The PDK used here is ASAP7 with modified .lib files: the timing, capacitance and power values were changed, while the .lef, .gds and wire RC files are unchanged. All results below are for the modified .lib, and differ from what the original PDK gives.

===== src/rtl/conv_1d_mac_array.sv =====
// Multi-channel 1-D convolution MAC: accumulates KLEN signed w*x taps per channel and presents one result window.
// Optional output clamping is compiled in with `define CONV1D_MAC_SAT_EN; otherwise results wrap to OUT_W bits.
//
// state | meaning
// ------+-------------------------------------------------------
// ACC   | accepting tap beats, accumulating per-channel sums
// HOLD  | result window presented, waiting for out_ready
module conv_1d_mac_array #(
  parameter int NUM_CH = 4,
  parameter int DATA_W = 8,
  parameter int KLEN   = 3,
  parameter int OUT_W  = 16
) (
  input  logic                       clk,
  input  logic                       rst_n,
  input  logic                       clear,
  input  logic                       in_valid,
  output logic                       in_ready,
  input  logic [NUM_CH*DATA_W-1:0]   w_in,
  input  logic [NUM_CH*DATA_W-1:0]   x_in,
  output logic                       out_valid,
  input  logic                       out_ready,
  output logic [NUM_CH*OUT_W-1:0]    out_data,
  output logic [NUM_CH-1:0]          sat_flag,
  output logic [$clog2(KLEN):0]      tap_cnt
);

  localparam int CLOG_K = (KLEN > 1) ? $clog2(KLEN) : 1;
  localparam int ACC_W  = 2*DATA_W + CLOG_K;
  localparam int PROD_W = 2*DATA_W;
  localparam int TCW    = $clog2(KLEN) + 1;

  typedef enum logic {S_ACC = 1'b0, S_HOLD = 1'b1} state_t;

  state_t state_q, state_d;

  logic signed [ACC_W-1:0]   acc_q [NUM_CH];
  logic signed [ACC_W-1:0]   sum_d [NUM_CH];
  logic [NUM_CH*OUT_W-1:0]   conv_d;
  logic                      fire;
  logic                      tap_last;

  assign fire     = in_valid & in_ready;
  assign tap_last = (tap_cnt == TCW'(KLEN-1));

`ifdef CONV1D_MAC_SAT_EN
  localparam logic signed [ACC_W-1:0] SAT_MAX = {{(ACC_W-OUT_W+1){1'b0}}, {(OUT_W-1){1'b1}}};
  localparam logic signed [ACC_W-1:0] SAT_MIN = {{(ACC_W-OUT_W+1){1'b1}}, {(OUT_W-1){1'b0}}};
  logic [NUM_CH-1:0] sat_d;
  logic [NUM_CH-1:0] sat_q;
`endif

  for (genvar c = 0; c < NUM_CH; c++) begin : g_ch
    logic signed [DATA_W-1:0] w_c;
    logic signed [DATA_W-1:0] x_c;
    logic signed [PROD_W-1:0] prod_c;
    logic signed [ACC_W-1:0]  prod_ext;

    assign w_c      = w_in[c*DATA_W +: DATA_W];
    assign x_c      = x_in[c*DATA_W +: DATA_W];
    assign prod_c   = w_c * x_c;
    assign prod_ext = {{(ACC_W-PROD_W){prod_c[PROD_W-1]}}, prod_c};
    assign sum_d[c] = acc_q[c] + prod_ext;

`ifdef CONV1D_MAC_SAT_EN
    logic sat_hi;
    logic sat_lo;
    assign sat_hi   = (sum_d[c] > SAT_MAX);
    assign sat_lo   = (sum_d[c] < SAT_MIN);
    assign sat_d[c] = sat_hi | sat_lo;
    assign conv_d[c*OUT_W +: OUT_W] = sat_hi ? SAT_MAX[OUT_W-1:0] :
                                      sat_lo ? SAT_MIN[OUT_W-1:0] :
                                               sum_d[c][OUT_W-1:0];
`else
    assign conv_d[c*OUT_W +: OUT_W] = sum_d[c][OUT_W-1:0];
`endif
  end

  always_ff @(posedge clk or negedge rst_n) begin
    if (!rst_n) state_q <= S_ACC;
    else        state_q <= state_d;
  end

  always_comb begin
    state_d = state_q;
    if (clear) begin
      state_d = S_ACC;
    end else begin
      case (state_q)
        S_ACC:   if (fire && tap_last) state_d = S_HOLD;
        S_HOLD:  if (out_ready)        state_d = S_ACC;
        default: state_d = S_ACC;
      endcase
    end
  end

  // Handshake outputs come straight from the state so out_ready never reaches in_ready.
  always_comb begin
    in_ready  = (state_q == S_ACC);
    out_valid = (state_q == S_HOLD);
  end

  always_ff @(posedge clk or negedge rst_n) begin
    if (!rst_n) begin
      for (int c = 0; c < NUM_CH; c++) acc_q[c] <= '0;
      tap_cnt  <= '0;
      out_data <= '0;
    end else if (clear) begin
      for (int c = 0; c < NUM_CH; c++) acc_q[c] <= '0;
      tap_cnt <= '0;
    end else if (fire) begin
      if (tap_last) begin
        for (int c = 0; c < NUM_CH; c++) acc_q[c] <= '0;
        tap_cnt  <= '0;
        out_data <= conv_d;
      end else begin
        for (int c = 0; c < NUM_CH; c++) acc_q[c] <= sum_d[c];
        tap_cnt <= tap_cnt + TCW'(1);
      end
    end
  end

`ifdef CONV1D_MAC_SAT_EN
  always_ff @(posedge clk or negedge rst_n) begin
    if (!rst_n)                 sat_q <= '0;
    else if (clear)             sat_q <= '0;
    else if (fire && tap_last)  sat_q <= sat_d;
  end

  assign sat_flag = sat_q;
`else
  assign sat_flag = '0;
`endif

endmodule


===== config.mk =====
export PLATFORM = asap7
export DESIGN_NAME = conv_1d_mac_array
export DESIGN_NICKNAME = d
export VERILOG_FILES = /design/src/rtl/conv_1d_mac_array.sv
export SDC_FILE = /design/constraint.sdc
export NUM_CORES = 1
export LEC_CHECK = 0
export BUFFER_PORTS_ARGS = -buffer_cell BUFx2_ASAP7_75t_R
export CORE_MARGIN = 1.5
export CORE_UTILIZATION = 56
export CORNER = TC
export CTS_CLUSTER_SIZE = 40
export DETAILED_ROUTE_END_ITERATION = 10
export PLACE_DENSITY_LB_ADDON = 0.05
export SLEW_MARGIN = 40
export SYNTH_ARGS = -nofsm -noshare
export SYNTH_HDL_FRONTEND = slang
export SYNTH_SLANG_ARGS = --single-unit
export TC_NLDM_LIB_FILES = /design/modified/asap7sc7p5t_AO_RVT_TT_nldm_211120.lib /design/modified/asap7sc7p5t_INVBUF_RVT_TT_nldm_220122.lib /design/modified/asap7sc7p5t_OA_RVT_TT_nldm_211120.lib /design/modified/asap7sc7p5t_SIMPLE_RVT_TT_nldm_211120.lib /design/modified/asap7sc7p5t_SEQ_RVT_TT_nldm_220123.lib

===== constraint.sdc =====
# times in ps, capacitances in fF
create_clock -name clk -period 460 [get_ports clk]
set_input_delay 0 -clock clk [delete_from_list [all_inputs] [get_ports clk]]
set_output_delay 0 -clock clk [all_outputs]
set_load 10 [all_outputs]

===== asap7_excerpts/config.mk =====
# Some lines of asap7/config.mk
# A value set with ?= is a default, which the design's own settings replace.
export DONT_USE_CELLS          = *x1p*_ASAP7* *xp*_ASAP7*
export DONT_USE_CELLS          += SDF* ICG*
export PLACE_DENSITY ?= 0.60
export MIN_ROUTING_LAYER       ?= M2
export MIN_CLK_ROUTING_LAYER   ?= M4
export MAX_ROUTING_LAYER       ?= M7

===== asap7_excerpts/tech.lef =====
# Some lines of asap7/lef/asap7_tech_1x_201209.lef
LAYER M2
  TYPE ROUTING ;
  DIRECTION HORIZONTAL ;
  WIDTH 0.018 ;
  PITCH 0.045 0.036 ;
END M2
LAYER M3
  TYPE ROUTING ;
  DIRECTION VERTICAL ;
  PITCH 0.036 ;
  WIDTH 0.018 ;
END M3
LAYER M4
  TYPE ROUTING ;
  DIRECTION HORIZONTAL ;
  PITCH 0.048 ;
  WIDTH 0.024 ;
END M4
LAYER M5
  TYPE ROUTING ;
  DIRECTION VERTICAL ;
  PITCH 0.048 ;
  WIDTH 0.024 ;
END M5
LAYER M6
  TYPE ROUTING ;
  DIRECTION HORIZONTAL ;
  PITCH 0.064 ;
  WIDTH 0.032 ;
END M6
LAYER M7
  TYPE ROUTING ;
  DIRECTION VERTICAL ;
  PITCH 0.064 ;
  WIDTH 0.032 ;
  TYPE ROUTING ;
  DIRECTION VERTICAL ;
END M7
# Some lines of asap7/lef/asap7sc7p5t_28_R_1x_220121a.lef
SITE asap7sc7p5t
  CLASS CORE ;
  SIZE 0.054 BY 0.270 ;
END asap7sc7p5t

===== asap7_excerpts/setRC.tcl =====
# Some lines of asap7/setRC.tcl
# kohm/um and fF/um, for estimates until the routed wires are extracted.
set_layer_rc -layer M2 -resistance 4.62311E-02 -capacitance 1.84542E-01
set_layer_rc -layer M3 -resistance 3.63251E-02 -capacitance 1.53955E-01
set_layer_rc -layer M4 -resistance 2.03083E-02 -capacitance 1.89434E-01
set_layer_rc -layer M5 -resistance 1.93005E-02 -capacitance 1.71593E-01
set_layer_rc -layer M6 -resistance 1.18619E-02 -capacitance 1.76146E-01
set_layer_rc -layer M7 -resistance 1.25311E-02 -capacitance 1.47030E-01
set_wire_rc -signal -resistance 3.23151E-02 -capacitance 1.73323E-01
set_wire_rc -clock -resistance 5.13971E-02 -capacitance 1.44549E-01

===== asap7_excerpts/modified/cells.lib =====
/* modified .lib: these are not the original PDK's values */
/* Excerpt of the modified library that the flow read. It holds, for a selection of cell families,
   the type with the most instances after synthesis of run 1. Some cells of the worst setup path
   after layout of run 1 are included. Delay tables are given for some arcs of that path, cut to the
   rows and columns near its slews and loads. Of an arc's conditions, only those that set its delay
   on the path are kept. Further tables are examples, with their first few index points only. All
   files have the units and conditions of the first. Everything else is left out. */
/* /design/modified/asap7sc7p5t_AO_RVT_TT_nldm_211120.lib (modified) */
library (asap7sc7p5t_AO_RVT_TT_nldm_211120) {
  delay_model : table_lookup;
  capacitive_load_unit (1,ff);
  leakage_power_unit : "1pW";
  time_unit : "1ps";
  voltage_unit : "1V";
  nom_voltage : 0.7;
  lu_table_template (delay_template_7x7_x1) {
    variable_1 : input_net_transition;
    variable_2 : total_output_net_capacitance;
  }
  cell (AO21x1_ASAP7_75t_R) {
    area : 0.08748;
    leakage_power () {
      value : 75.2265;
    }
    pin (Y) {
      direction : output;
      function : "(A1 * A2) + (B)";
      timing () {
        related_pin : "A2";
        timing_sense : positive_unate;
        timing_type : combinational;
        cell_fall (delay_template_7x7_x1) {
          index_1 ("5, 10");
          index_2 ("0.72, 1.44, 2.88");
          values ( \
            "10.2056, 11.8345, 14.6587", \
            "10.9733, 12.6041, 15.3722" \
          );
        }
      }
    }
    pin (A1) {
      direction : input;
      capacitance : 0.66723;
    }
    pin (A2) {
      direction : input;
      capacitance : 0.684024;
    }
    pin (B) {
      direction : input;
      capacitance : 0.684884;
    }
  }
}
/* /design/modified/asap7sc7p5t_INVBUF_RVT_TT_nldm_220122.lib (modified) */
library (asap7sc7p5t_INVBUF_RVT_TT_nldm_211120) {
  lu_table_template (delay_template_7x7_x1) {
    variable_1 : input_net_transition;
    variable_2 : total_output_net_capacitance;
  }
  cell (BUFx2_ASAP7_75t_R) {
    area : 0.0729;
    leakage_power () {
      value : 69.5773;
    }
    pin (Y) {
      direction : output;
      function : "A";
      timing () {
        related_pin : "A";
        timing_sense : positive_unate;
        timing_type : combinational;
        cell_rise (delay_template_7x7_x1) {
          index_1 ("5, 10");
          index_2 ("1.44, 2.88, 5.76");
          values ( \
            "12.1688, 14.5512, 18.8445", \
            "13.4461, 15.7785, 20.1504" \
          );
        }
      }
    }
    pin (A) {
      direction : input;
      capacitance : 0.715934;
    }
  }
  cell (INVx1_ASAP7_75t_R) {
    area : 0.04374;
    leakage_power () {
      value : 45.0197;
    }
    pin (Y) {
      direction : output;
      function : "!A";
      timing () {
        related_pin : "A";
        timing_sense : negative_unate;
        timing_type : combinational;
        cell_rise (delay_template_7x7_x1) {
          index_1 ("10, 20, 40");
          index_2 ("0.72, 1.44, 2.88");
          values ( \
            "6.69851, 8.94424, 13.3309", \
            "8.92676, 11.7568, 16.2967", \
            "12.0812, 15.9379, 21.7418" \
          );
        }
      }
    }
    pin (A) {
      direction : input;
      capacitance : 0.818305;
    }
  }
}
/* /design/modified/asap7sc7p5t_OA_RVT_TT_nldm_211120.lib (modified) */
library (asap7sc7p5t_OA_RVT_TT_nldm_211120) {
  lu_table_template (delay_template_7x7_x1) {
    variable_1 : input_net_transition;
    variable_2 : total_output_net_capacitance;
  }
  cell (OA211x2_ASAP7_75t_R) {
    area : 0.11664;
    pin (Y) {
      direction : output;
      function : "(A1 * B * C) + (A2 * B * C)";
      timing () {
        related_pin : "B";
        timing_sense : positive_unate;
        timing_type : combinational;
        when : "(A1 * A2 * C)";
        cell_fall (delay_template_7x7_x1) {
          index_1 ("10, 20, 40");
          index_2 ("1.44, 2.88");
          values ( \
            "27.2582, 30.2498", \
            "29.7005, 32.6777", \
            "35.3186, 38.2564" \
          );
        }
      }
    }
    pin (A1) {
      direction : input;
      capacitance : 0.473449;
    }
    pin (A2) {
      direction : input;
      capacitance : 0.501401;
    }
    pin (B) {
      direction : input;
      capacitance : 0.381998;
    }
    pin (C) {
      direction : input;
      capacitance : 0.39232;
    }
  }
  cell (OA21x2_ASAP7_75t_R) {
    area : 0.10206;
    leakage_power () {
      value : 158.262;
    }
    pin (Y) {
      direction : output;
      function : "(A1 * B) + (A2 * B)";
    }
    pin (A1) {
      direction : input;
      capacitance : 0.538043;
    }
    pin (A2) {
      direction : input;
      capacitance : 0.567344;
    }
    pin (B) {
      direction : input;
      capacitance : 0.555474;
    }
  }
}
/* /design/modified/asap7sc7p5t_SIMPLE_RVT_TT_nldm_211120.lib (modified) */
library (asap7sc7p5t_SIMPLE_RVT_TT_nldm_211120) {
  lu_table_template (delay_template_7x7_x1) {
    variable_1 : input_net_transition;
    variable_2 : total_output_net_capacitance;
  }
  power_lut_template (power_template_7x7_x1) {
    variable_1 : input_transition_time;
    variable_2 : total_output_net_capacitance;
  }
  cell (AND2x2_ASAP7_75t_R) {
    area : 0.08748;
    leakage_power () {
      value : 128.816;
    }
    pin (Y) {
      direction : output;
      function : "(A * B)";
      timing () {
        related_pin : "A";
        timing_sense : positive_unate;
        timing_type : combinational;
        cell_rise (delay_template_7x7_x1) {
          index_1 ("5, 10, 20");
          index_2 ("1.44, 2.88");
          values ( \
            "12.9503, 15.3383", \
            "13.7575, 16.1383", \
            "15.296, 17.6728" \
          );
        }
      }
    }
    pin (A) {
      direction : input;
      capacitance : 0.584824;
    }
    pin (B) {
      direction : input;
      capacitance : 0.63685;
    }
  }
  cell (FAx1_ASAP7_75t_R) {
    area : 0.20412;
    leakage_power () {
      value : 133.679;
    }
    pin (CON) {
      direction : output;
      function : "(!A * !B) + (!A * !CI) + (!B * !CI)";
      internal_power () {
        related_pin : "CI";
        when : "(!A * B)";
        rise_power (power_template_7x7_x1) {
          index_1 ("5, 10, 20");
          index_2 ("0.72, 1.44");
          values ( \
            "0.36444, 0.365855", \
            "0.361862, 0.363108", \
            "0.353996, 0.357774" \
          );
        }
      }
    }
    pin (SN) {
      direction : output;
      function : "(A * B * !CI) + (A * !B * CI) + (!A * B * CI) + (!A * !B * !CI)";
      timing () {
        related_pin : "A";
        timing_sense : positive_unate;
        timing_type : combinational;
        when : "(B * !CI)";
        cell_fall (delay_template_7x7_x1) {
          index_1 ("20, 40, 80");
          index_2 ("0.72, 1.44, 2.88");
          values ( \
            "21.4867, 28.4797, 42.2823", \
            "24.0168, 31.1285, 45.0055", \
            "28.3584, 35.8577, 50.1782" \
          );
        }
      }
      timing () {
        related_pin : "A";
        timing_sense : non_unate;
        timing_type : combinational;
        cell_fall (delay_template_7x7_x1) {
          index_1 ("20, 40, 80, 160");
          index_2 ("0.72, 1.44");
          values ( \
            "21.4867, 28.4797", \
            "24.0168, 31.1285", \
            "28.3584, 35.8577", \
            "34.5603, 43.1732" \
          );
        }
      }
    }
    pin (A) {
      direction : input;
      capacitance : 2.35678;
    }
    pin (B) {
      direction : input;
      capacitance : 2.57576;
    }
    pin (CI) {
      direction : input;
      capacitance : 1.92785;
    }
  }
  cell (NAND2x1_ASAP7_75t_R) {
    area : 0.08748;
    leakage_power () {
      value : 88.4984;
    }
    pin (Y) {
      direction : output;
      function : "(!A) + (!B)";
      timing () {
        related_pin : "A";
        timing_sense : negative_unate;
        timing_type : combinational;
        cell_rise (delay_template_7x7_x1) {
          index_1 ("5, 10");
          index_2 ("0.72, 1.44");
          values ( \
            "8.19791, 10.5396", \
            "9.55307, 11.9717" \
          );
        }
      }
    }
    pin (A) {
      direction : input;
      capacitance : 1.0793;
    }
    pin (B) {
      direction : input;
      capacitance : 1.07946;
    }
  }
  cell (NOR2x1_ASAP7_75t_R) {
    area : 0.08748;
    leakage_power () {
      value : 69.7534;
    }
    pin (Y) {
      direction : output;
      function : "(!A * !B)";
      timing () {
        related_pin : "A";
        timing_sense : negative_unate;
        timing_type : combinational;
        cell_rise (delay_template_7x7_x1) {
          index_1 ("5, 10");
          index_2 ("0.72, 1.44");
          values ( \
            "8.64141, 11.2537", \
            "10.0414, 12.6743" \
          );
        }
      }
    }
    pin (A) {
      direction : input;
      capacitance : 1.45197;
    }
    pin (B) {
      direction : input;
      capacitance : 1.47491;
    }
  }
  cell (OR2x2_ASAP7_75t_R) {
    area : 0.08748;
    leakage_power () {
      value : 94.6172;
    }
    pin (Y) {
      direction : output;
      function : "(A) + (B)";
    }
    pin (A) {
      direction : input;
      capacitance : 0.724605;
    }
    pin (B) {
      direction : input;
      capacitance : 0.744693;
    }
  }
  cell (OR3x1_ASAP7_75t_R) {
    area : 0.08748;
    pin (Y) {
      direction : output;
      function : "(A) + (B) + (C)";
      timing () {
        related_pin : "C";
        timing_sense : positive_unate;
        timing_type : combinational;
        cell_fall (delay_template_7x7_x1) {
          index_1 ("10, 20");
          index_2 ("0.72, 1.44");
          values ( \
            "25.0036, 28.0969", \
            "26.7997, 29.8887" \
          );
        }
      }
    }
    pin (A) {
      direction : input;
      capacitance : 0.845858;
    }
    pin (B) {
      direction : input;
      capacitance : 0.790879;
    }
    pin (C) {
      direction : input;
      capacitance : 0.791288;
    }
  }
  cell (TIEHIx1_ASAP7_75t_R) {
    area : 0.04374;
    leakage_power () {
      value : 0.859296;
    }
    pin (H) {
      direction : output;
      function : "1";
    }
  }
  cell (XNOR2x2_ASAP7_75t_R) {
    area : 0.16038;
    leakage_power () {
      value : 118.269;
    }
    pin (Y) {
      direction : output;
      function : "(A * B) + (!A * !B)";
      timing () {
        related_pin : "B";
        timing_sense : negative_unate;
        timing_type : combinational;
        when : "!A";
        cell_fall (delay_template_7x7_x1) {
          index_1 ("10, 20, 40");
          index_2 ("1.44, 2.88, 5.76");
          values ( \
            "32.4079, 35.7026, 41.114", \
            "34.7968, 38.1135, 43.5177", \
            "38.3672, 41.6796, 47.0795" \
          );
        }
      }
      internal_power () {
        related_pin : "B";
        when : "!A";
        rise_power (power_template_7x7_x1) {
          index_1 ("5, 10");
          index_2 ("1.44, 2.88, 5.76");
          values ( \
            "0.763918, 0.776145, 0.78816", \
            "0.757742, 0.769462, 0.781037" \
          );
        }
      }
    }
    pin (A) {
      direction : input;
      capacitance : 1.16719;
    }
    pin (B) {
      direction : input;
      capacitance : 1.12842;
    }
  }
}
/* /design/modified/asap7sc7p5t_SEQ_RVT_TT_nldm_220123.lib (modified) */
library (asap7sc7p5t_SEQ_RVT_TT_nldm_220123) {
  lu_table_template (delay_template_7x7) {
    variable_1 : input_net_transition;
    variable_2 : total_output_net_capacitance;
  }
  power_lut_template (passive_power_template_7x1) {
    variable_1 : input_transition_time;
  }
  cell (DFFASRHQNx1_ASAP7_75t_R) {
    area : 0.37908;
    leakage_power () {
      value : 236.615;
    }
    pin (QN) {
      direction : output;
      function : "IQN";
      timing () {
        related_pin : "CLK";
        timing_sense : non_unate;
        timing_type : rising_edge;
        cell_fall (delay_template_7x7) {
          index_1 ("5, 10, 20");
          index_2 ("2.88, 5.76");
          values ( \
            "47.7234, 57.2582", \
            "48.9512, 58.4859", \
            "51.3374, 60.8738" \
          );
        }
      }
    }
    pin (CLK) {
      direction : input;
      capacitance : 0.606398;
      internal_power () {
        when : "(!D * !RESETN * !SETN * !QN)";
        rise_power (passive_power_template_7x1) {
          index_1 ("5, 10, 20");
          values ( \
            "0.435233, 0.430496, 0.422542" \
          );
        }
      }
    }
    pin (D) {
      direction : input;
      capacitance : 0.735799;
    }
    pin (RESETN) {
      direction : input;
      capacitance : 0.969125;
    }
    pin (SETN) {
      direction : input;
      capacitance : 1.41408;
    }
    ff (IQN,IQNN) {
      clear : "!SETN";
      clocked_on : "CLK";
      next_state : "!D";
      preset : "!RESETN";
    }
  }
}

The following results are with the modified .lib, not the original.
# Word level (Yosys, flattened, before mapping)
# Cells that the tools add are included.
# op_classes
n_addsub	5
mul	4
eq_ne	1
n_mux	10
bitwise	3
reduce_logical	3
# ops
op	count
two-way mux 72 bit	3
adder 18 x 16 -> 18 bit	4
multiplier 8 x 8 -> 16 bit	4
two-way mux 3 bit	3
adder 3 x 1 -> 3 bit (second input constant)	1
== test 3 x 2 -> 1 bit (second input constant)	1
two-way mux 1 bit	3
AND reduction 3 bit	1
inverter 1 bit	2
case mux 1 bit (2 select lines)	1
nonzero test 2 bit	1
bitwise AND 1 bit	1
logical AND 1 bit	1
# word_totals
ff_bits	140

# Logic depth before layout (Yosys ltp)
# Gate-level depths: netlist of run 1.
# depth
ltp_word	6
depth_mapped	22

# Worst setup path after synthesis of run 1
# No wires, ideal clock.
# synth_path
path_kind	reg2reg
start	register acc_q[60] in the netlist's numbering
end	register acc_q[68] in the netlist's numbering
setup_ps	17.9
arrival_ps	507.2
required_ps	442.1
slack_ps	-65.2
path_stages_with_launch	21
period_less_slack_ps	525.2
path_cell_list	DFFASRHQNx1 > FAx1 > FAx1 > INVx1 > FAx1 > INVx1 > FAx1 > XNOR2x2 > OR3x1 > OA31x2 > INVx1 > FAx1 > OR2x2 > AO21x1 > AO21x1 > OA211x2 > OR4x1 > AOI211x1 > OR4x1 > XNOR2x2 > OAI22x1
# synth_via
elab_chain_cells	4
# synth_rtl
element	line	source
start: declaration	37	logic signed [ACC_W-1:0] acc_q [NUM_CH];
adder 18 x 16 -> 18 bit	63	assign sum_d[c] = acc_q[c] + prod_ext;
two-way mux 72 bit	112	if (tap_last) begin
two-way mux 72 bit	111	end else if (fire) begin
two-way mux 72 bit	108	end else if (clear) begin
# Every way passes these cells. The select of a mux whose other input is x is not followed.
# A chain may end at the register's enable or synchronous reset.

# Worst setup path in the final report of run 1
# Ends and elaborated chain as after synthesis.

# The excerpt's cells in the synthesized netlist of run 1
# synth_cell_usage
cell_type	count	area_um2
INVx1	406	17.758
FAx1	238	48.581
NAND2x1	207	18.108
XNOR2x2	187	29.991
AND2x2	162	14.172
DFFASRHQNx1	132	50.039
BUFx2	92	6.707
AO21x1	77	6.736
OA21x2	62	6.328
NOR2x1	45	3.937
OR2x2	43	3.762
OR3x1	25	2.187
OA211x2	9	1.050
TIEHIx1	1	0.044
types not in the excerpt (25)	302	40.911
all cells	1988	250.309

# Worst setup path after layout of run 1, arc by arc
# With extracted wires. A load is pins plus wire; the timer also models wire resistance, so a delay can differ from the table's value at that load.
# layout_path_start
path_kind	reg2reg
launch_clk_at_ps	69.2
# layout_path_arcs
cell_type	pins	edges	wire_delay_in_ps	in_slew_ps	fanout	load_cap_fF	arc_delay_ps	out_arrival_ps
DFFASRHQNx1	CLK to QN	rise to fall	0.0	13.7	2	2.97	50.0	119.2
FAx1	CI to SN	fall to fall	0.3	27.8	1	2.81	41.5	161.0
FAx1	A to SN	fall to fall	0.4	44.1	1	0.93	26.4	187.9
INVx1	A to Y	fall to rise	0.1	17.0	1	2.60	14.4	202.3
FAx1	A to SN	rise to fall	0.3	20.9	1	1.16	25.7	228.3
INVx1	A to Y	fall to rise	0.2	20.2	1	2.52	15.1	243.6
FAx1	A to SN	rise to rise	0.2	20.7	2	2.08	32.0	275.8
XNOR2x2	B to Y	rise to fall	0.2	35.6	2	1.87	38.5	314.5
OR3x1	C to Y	fall to fall	0.1	12.5	1	0.56	24.8	339.4
OA31x2	B1 to Y	fall to fall	0.0	9.2	2	2.84	23.5	362.9
INVx2	A to Y	fall to rise	0.3	13.7	1	1.98	8.0	371.2
FAx1	CI to CON	rise to fall	0.1	9.6	2	1.92	11.5	382.9
OR2x2	B to Y	fall to fall	0.2	18.8	2	1.55	23.4	406.4
AO21x1	A2 to Y	fall to fall	0.1	9.9	1	0.85	11.2	417.7
AO21x1	A2 to Y	fall to fall	0.1	5.8	3	1.95	12.8	430.6
OA211x2	B to Y	fall to fall	0.3	10.0	1	0.91	26.1	457.0
OR4x1	B to Y	fall to fall	0.1	10.0	3	3.60	41.7	498.7
AOI211x1	B to Y	fall to rise	0.6	30.1	1	1.03	11.0	510.4
OR4x1	A to Y	rise to rise	0.1	14.1	1	1.31	16.2	526.7
XNOR2x2	B to Y	rise to fall	0.1	13.2	2	2.38	35.3	562.1
OAI22x1	B1 to Y	fall to rise	0.2	14.1	1	0.83	11.1	573.3
# layout_capture
arrival_ps	573.4
required_ps	513.0
slack_ps	-60.4

The following results are with the modified .lib, not the original.
==> results of run 1 <==
## path summary, 6_finish.rpt
kind	endpoint	slack, ps	cells past startpoint
worst max register to register	acc_q[68]$_DFFE_PN0P_	-60	20
worst max-delay path	acc_q[68]$_DFFE_PN0P_	-60	20
max in group asynchronous	out_data[57]$_DFFE_PN0P_	347	10
min in group asynchronous	acc_q[0]$_DFFE_PN0P_	6	8
worst min-delay path	tap_cnt[1]$_DFFE_PN0P_	6	6
worst min register to register	acc_q[56]$_DFFE_PN0P_	41	1
## cell type report
| cell class | count | area, µm² |
|---|---|---|
| fillers | 2407 | 143 |
| clock buffers | 18 | 3.54 |
| flip-flops and latches | 132 | 50.0 |
| repair buffers | 425 | 36.0 |
| well taps | 154 | 4.49 |
| clock inverters | 14 | 2.08 |
| multi-input cells | 1352 | 176 |
| tie cells | 136 | 5.95 |
| inverters | 406 | 17.8 |
## state kept, by name, indices dropped and copies added (netlist names)
| register | count |
|---|---|
| out_data | 64 |
| acc_q | 64 |
| out_valid | 1 |
| tap_cnt | 3 |
## kinds of logic (layout without fill, tap and decap cells)
group                      Yosys count  after routing  synth area share
xor gates and xnor gates           251            251             0.161
adders and majority gates          276            276             0.214
DFF                                132            132             0.200
and+or+nand+nor                    526            526             0.185
AOI/OAI and AO/OA                  299            299             0.140
buffers and inverters              502            863            0.0991
other                                2            136          0.000349
## power by group through the flow
stage / Clock, W / Sequential [W] / Combinational, W
after floorplan: 0 / 0.000869 / 0.00581
final: 0.000409 / 0.000869 / 0.00702
after global placement: 0 / 0.000879 / 0.00678
after global routing: 0.000425 / 0.000876 / 0.00724
after CTS: 0.000412 / 0.000870 / 0.00691
after detailed placement: 0 / 0.000880 / 0.00682
## routing by layer
metal	part of all wire	routed length, µm
M7	0	0
M6	0	0
M4	0.094	488
M3	0.51	2680
M5	0.021	108
M2	0.37	1920
## synth_stat cells, drive strengths merged (3+ instances only)
| master | instances | area, µm² |
|---|---|---|
| NOR2 | 45 | 3.94 |
| AO22 | 6 | 0.787 |
| OA22 | 4 | 0.583 |
| DFFASRHQN | 132 | 50.0 |
| OAI21 | 31 | 3.62 |
| INV | 406 | 17.8 |
| XOR2 | 59 | 9.46 |
| AO32 | 21 | 2.46 |
| XNOR2 | 192 | 30.9 |
| OR4 | 9 | 0.919 |
| FA | 238 | 48.6 |
| AO31 | 4 | 0.933 |
| AOI21 | 14 | 1.63 |
| AND2 | 162 | 14.2 |
| OA211 | 9 | 1.05 |
| OR3 | 25 | 2.19 |
| MAJ | 38 | 5.00 |
| OAI22 | 52 | 7.58 |
| AND4 | 8 | 0.816 |
| OA31 | 3 | 0.656 |
| NAND2 | 207 | 18.1 |
| AO21 | 77 | 6.74 |
| AND3 | 24 | 2.10 |
| OR2 | 43 | 3.76 |
| OA21 | 62 | 6.33 |
| AOI211 | 10 | 1.75 |
| BUF | 96 | 7.06 |
| AO221 | 4 | 0.583 |
## timing repair
action / in CTS / in global routing
endpoints found under the setup margin: 30 / 36
pin swaps: 27 / 26
hold endpoints to repair: 200 / 0
setup buffers: 12 / 18
resized for setup: 2 / 2
hold buffers: 41 / 0
## worst max-delay path: stages, from the launching register on
cell and delay (ps):
DFFASRHQNx1 50, FAx1 42, FAx1 26, INVx1 14
FAx1 26, INVx1 15, FAx1 32, XNOR2x2 39
OR3x1 25, OA31x2 23, INVx2 8, FAx1 12
OR2x2 23, AO21x1 11, AO21x1 13, OA211x2 26
OR4x1 42, AOI211x1 11, OR4x1 16, XNOR2x2 35
OAI22x1 11
## stage by stage
stage	hold WS (ps)	setup TNS, ps
4_1_cts	0.386	-614
3_3_place_gp	21.5	-688
2_1_floorplan	-15.0	-381
6_report	5.55	-593
3_5_place_dp	-2.83	-910
5_1_grt	1.12	-984
==> insert_results.sql, run 1 <==
INSERT INTO impl_metrics (metric_group, metric, value, unit) VALUES
('run_status', 'status', 'finished with violations', ''),
('run_status', 'failing_checks', 'negative setup slack', ''),
('clock_network', 'tritoncts_clock_tree', 'built', ''),
('sta', 'timing_max_transition_violations_final', '0', ''),
('grt', 'globalRoute.totalOverflow', '0', ''),
('yosys', 'number_of_synthesis_warnings', '1', ''),
('clock_network', 'cts_inserted_buffers', '17', ''),
('worst_hold_path', 'holdCritPathClass', 'in2reg', ''),
('setup_path', 'crit_start', 'acc_q[60]$_DFFE_PN0P_', ''),
('sta', 'grt_setup_unrepaired', 'yes', ''),
('sta', 'timing.final.ws_setup', '-60.4', 'ps'),
('final_layout', 'drive_above_1_share', '0.418', ''),
('place', 'dp_worst_setup_slack', '-63.8', 'ps'),
('worst_hold_path', 'launch_instance_of_the_worst_min_delay_path', 'clear', ''),
('power', 'combinational_group_share_of_total_power', '0.846', ''),
('power', 'internal_power', '0.00489', 'W'),
('routing', 'vias_per_cell', '6.70', ''),
('routing', 'route.vias.total', '17700', ''),
('place', 'port-buffer-count', '137', ''),
('clock_network', 'cts_sink_count', '132', ''),
('sta', 'relSlewSlack', '0.553', ''),
('place', 'place_congestion', '0.568', ''),
('power', 'fin_total_pwr', '0.00830', 'W'),
('floorplan', 'core_area', '439', 'µm²'),
('grt', 'grt_max_degree', '71', ''),
('final_layout', 'finalNetCount', '2777', ''),
('final_layout', 'finish.cell_count_without_fillers', '2637', ''),
('routing', 'routedWlPerCell', '1.97', 'µm'),
('setup_path', 'path_max_fanout', '3', ''),
('sta', 'worst-slew-pin-transition', '143', 'ps'),
('floorplan', 'start_util', '0.570', ''),
('power', 'switching_power', '0.00341', 'W'),
('yosys', 'postSynth.topFlopCell', 'DFFASRHQNx1', ''),
('clock_network', 'clockRootBuffer', 'BUFx4', ''),
('final_layout', 'most-common-layout-cells', 'INVx1, FAx1, BUFx3', ''),
('floorplan', 'std_cell_rows', '77', ''),
('setup_path', 'critPathCaptureType', 'register', ''),
('floorplan', 'io_pins', '142', ''),
('routing', 'route.detailed.drc', '0', ''),
('setup_path', 'start_kind', 'register', ''),
('setup_path', 'arrival_time_at_the_worst_endpoint', '573', 'ps'),
('sta', 'period_needed', '520', 'ps'),
('run', 'drv_cap', '0', ''),
('final_layout', 'layout.cells.most_common', 'INVx1', ''),
('power', 'p_leak', '145', 'nW'),
('grt', 'grtUsagem3', '0.232', ''),
('yosys', 'postSynthRegisterBits', '132', ''),
('place', 'dp_hpwl', '4270', 'µm'),
('final_layout', 'n_antenna_cell', '0', ''),
('power', 'power_density_cells', '28100', 'nW/µm²'),
('grt', 'grt_busiest_layer', 'M2', ''),
('yosys', 'synthesized_instance_count', '1988', ''),
('grt', 'grtUsagem4', '0.0225', ''),
('final_layout', 'final_core_util', '0.673', ''),
('sta', 'timing.final.hold_violations', '0', ''),
('setup_path', 'criticalPathCategory', 'reg2reg', ''),
('setup_path', 'source_of_the_worst_register_to_register_timing_path', 'acc_q[60]$_DFFE_PN0P_', ''),
('final_layout', 'final_cell_area', '296', 'µm²'),
('power', 'switching_share', '0.411', ''),
('setup_path', 'worst_ep_required_time', '513', 'ps'),
('floorplan', 'die_w', '24.1', 'µm'),
('power', 'pwr-share-seq', '0.105', ''),
('grt', 'track_usage', '0.111', ''),
('grt', 'first_global_vias', '17100', ''),
('grt', 'grt_util_m2', '0.267', ''),
('clock_network', 'clock_tree.buffer_depth', '2', ''),
('yosys', 'ys_seq_area_frac', '0.200', ''),
('sta', 'finalSetupViolCount', '19', ''),
('yosys', 'asyncSetResetFlopFracSynth', '1.00', ''),
('final_layout', 'layout-area-overhead-vs-synth', '18.1', '%'),
('routing', 'totalWireLength', '5200', 'µm');
Note: power is estimated with default switching activity, not from simulation.
==> run 2: changes to the inputs <==
==> constraint.sdc (replaced) <==
# times in ps, capacitances in fF
create_clock -name clk -period 430 [get_ports clk]
set_input_delay 0 -clock clk [delete_from_list [all_inputs] [get_ports clk]]
set_output_delay 0 -clock clk [all_outputs]
set_load 10 [all_outputs]
The following results are with the modified .lib, not the original.
==> insert_results.sql, run 2 (synthesis gave the netlist of run 1 again) <==
INSERT INTO impl_metrics (metric_group, metric, value, unit) VALUES
('sta', 'period_needed', '515', 'ps'),
('final_layout', 'drive_above_1_share', '0.443', ''),
('sta', 'timing.final.hold_violations', '0', ''),
('routing', 'routedWlPerCell', '1.93', 'µm'),
('floorplan', 'core_area', '439', 'µm²'),
('clock_network', 'h-tree-depth', '4', ''),
('setup_path', 'start_kind', 'register', ''),
('setup_path', 'worst_ep_required_time', '480', 'ps'),
('final_layout', 'nFillCells', '2393', ''),
('final_layout', 'layout.cells.most_common', 'INVx1', ''),
('clock_network', 'clkLatencyLatePin', '68', 'ps'),
('power', 'power_density_cells', '30100', 'nW/µm²'),
('routing', 'm4_length', '487', 'µm'),
('clock_network', 'clock_tree.buffer_depth', '2', ''),
('sta', 'finalHoldWorstSlack', '4.72', 'ps'),
('floorplan', 'die_w', '24.1', 'µm'),
('place', 'place_congestion', '0.579', ''),
('floorplan', 'io_pins', '142', ''),
('setup_path', 'critPathCaptureType', 'register', ''),
('power', 'p_leak', '152', 'nW'),
('setup_path', 'arrival_time_at_the_worst_endpoint', '565', 'ps'),
('routing', 'totalWireLength', '5280', 'µm'),
('floorplan', 'die_h', '24.1', 'µm'),
('sta', 'timing.setup.tns', '-1599', 'ps'),
('place', 'port-buffer-count', '137', ''),
('final_layout', 'n_antenna_cell', '0', ''),
('final_layout', 'layout-area-overhead-vs-synth', '21.8', '%'),
('setup_path', 'criticalPathCategory', 'reg2reg', ''),
('sta', 'finalSetupViolCount', '43', ''),
('grt', 'grt_max_degree', '55', ''),
('sta', 'timing.final.ws_setup', '-85.1', 'ps'),
('floorplan', 'dieArea', '583', 'µm²'),
('grt', 'grt_first_pass_wirelength', '8650', 'µm'),
('clock_network', 'clock_pin_slew_reported_for_the_worst_setup_and_hold_paths_after_clock_tree_synthesis', '12', 'ps'),
('sta', 'fmaxAchievable', '1.94', 'GHz'),
('sta', 'timing_max_transition_violations_final', '0', ''),
('sta', 'timing.clock.skew', '5.48', 'ps'),
('grt', 'track_usage', '0.112', ''),
('final_layout', 'top_registers', 'acc_q (64), out_data (64), tap_cnt (3)', ''),
('worst_hold_path', 'holdCritPathClass', 'in2reg', ''),
('power', 'vdd_drop_max', '13.9', 'mV'),
('sta', 'grt_setup_unrepaired', 'yes', ''),
('run_status', 'status', 'finished with violations', ''),
('routing', 'vias_per_cell', '6.61', ''),
('routing', 'first_pass_iters', '4', ''),
('clock_network', 'tritoncts_clock_tree', 'built', ''),
('final_layout', 'most-common-layout-cells', 'INVx1, BUFx3, FAx1', ''),
('sta', 'period_share', '1.20', ''),
('sta', 'worst-slew-pin-transition', '167', 'ps'),
('floorplan', 'start_util', '0.570', ''),
('final_layout', 'finalNetCount', '2879', ''),
('routing', 'routedLengthm2', '1890', 'µm'),
('routing', 'first_iter_violations', '467', ''),
('run_status', 'failing_checks', 'negative setup slack', ''),
('routing', 'drt.antenna.violating_nets', '0', ''),
('clock_network', 'clockRootBuffer', 'BUFx4', ''),
('routing', 'dr_wl_m3', '2780', 'µm'),
('clock_network', 'cts_sink_count', '132', ''),
('power', 'fin_total_pwr', '0.00917', 'W'),
('place', 'dp_hpwl', '4360', 'µm'),
('setup_path', 'path_max_fanout', '3', ''),
('routing', 'route.vias.total', '18100', ''),
('setup_path', 'reg2reg_setup_slack', '-85', 'ps'),
('floorplan', 'std_cell_rows', '77', ''),
('clock_network', 'cts_inserted_buffers', '17', ''),
('grt', 'globalRoute.totalOverflow', '0', ''),
('grt', 'first_global_vias', '17300', ''),
('sta', 'relSlewSlack', '0.478', ''),
('run', 'drv_cap', '0', ''),
('routing', 'route.detailed.drc', '0', '');
[run 2: power breakdown]
part           switching (W)  internal [W]  leakage (nW)  total [W]
clock network       0.000192      0.000237          3.82   0.000429
logic                0.00339       0.00442           131    0.00781
registers          0.0000930      0.000837          17.6   0.000930
total                0.00367       0.00550           152    0.00917
[run 2: area by class of cell]
cell class / count / area, µm² / share of cell area
timing repair buffer: 527 / 45.5 / 0.149
sequential: 132 / 50.0 / 0.164
clock inverter: 7 / 0.554 / 0.00182
multi-input combinational: 1352 / 176 / 0.577
tap: 154 / 4.49 / 0.0147
clock buffer: 25 / 4.46 / 0.0146
inverter: 406 / 17.8 / 0.0585
tie: 136 / 5.95 / 0.0195
[run 2: final timing paths]
check	depth (start not counted)	startpoint	endpoint
worst max-delay path	20	acc_q[60]$_DFFE_PN0P_	acc_q[68]$_DFFE_PN0P_
max in group asynchronous	9	rst_n	acc_q[43]$_DFFE_PN0P_
worst max register to register	20	acc_q[60]$_DFFE_PN0P_	acc_q[68]$_DFFE_PN0P_
worst min-delay path	5	x_in[8]	acc_q[37]$_DFFE_PN0P_
min in group asynchronous	7	rst_n	out_data[51]$_DFFE_PN0P_
worst min register to register	1	acc_q[7]$_DFFE_PN0P_	acc_q[7]$_DFFE_PN0P_
[run 2: worst max-delay path, stage by stage, from the launching register on]
cell	delay, ps
DFFASRHQNx1	49
FAx1	39
FAx1	26
INVx1	14
FAx1	25
INVx1	15
FAx1	32
XNOR2x2	38
OR3x1	25
OA31x2	23
INVx2	8
FAx1	12
OR2x2	23
AO21x1	11
AO21x1	13
OA211x2	26
OR4x1	41
AOI211x1	11
OR4x1	16
XNOR2x2	35
OAI22x1	11
[run 2: through the flow]
| stage | instances | worst slack, ps | utilization | instance area [µm²] |
|---|---|---|---|---|
| CTS | 2721 | -87.7 | 0.690 | 303 |
| global route | 2739 | -99.6 | 0.694 | 305 |
| detailed placement | 2643 | -88.7 | 0.670 | 294 |
| global placement | 2640 | -81.7 | 0.668 | 293 |
| floorplan | 2122 | -85.8 | - | 258 |
| finish | 2739 | -85.1 | 0.694 | 305 |
[run 2: routing by layer]
metal | global-route usage | part of all wire
M5 | 0.0199 | 0.021
M3 | 0.241 | 0.53
M4 | 0.0221 | 0.092
M2 | 0.263 | 0.36
M6 | 0 | 0
M7 | 0 | 0
[run 2: repair_timing]
action	4_1_cts	5_1_grt
endpoints found under the setup margin	52	59
endpoints found under the hold margin	99	16
setup buffers	14	18
gates resized for setup	4	4
pin swaps	35	45
hold buffers	35	2
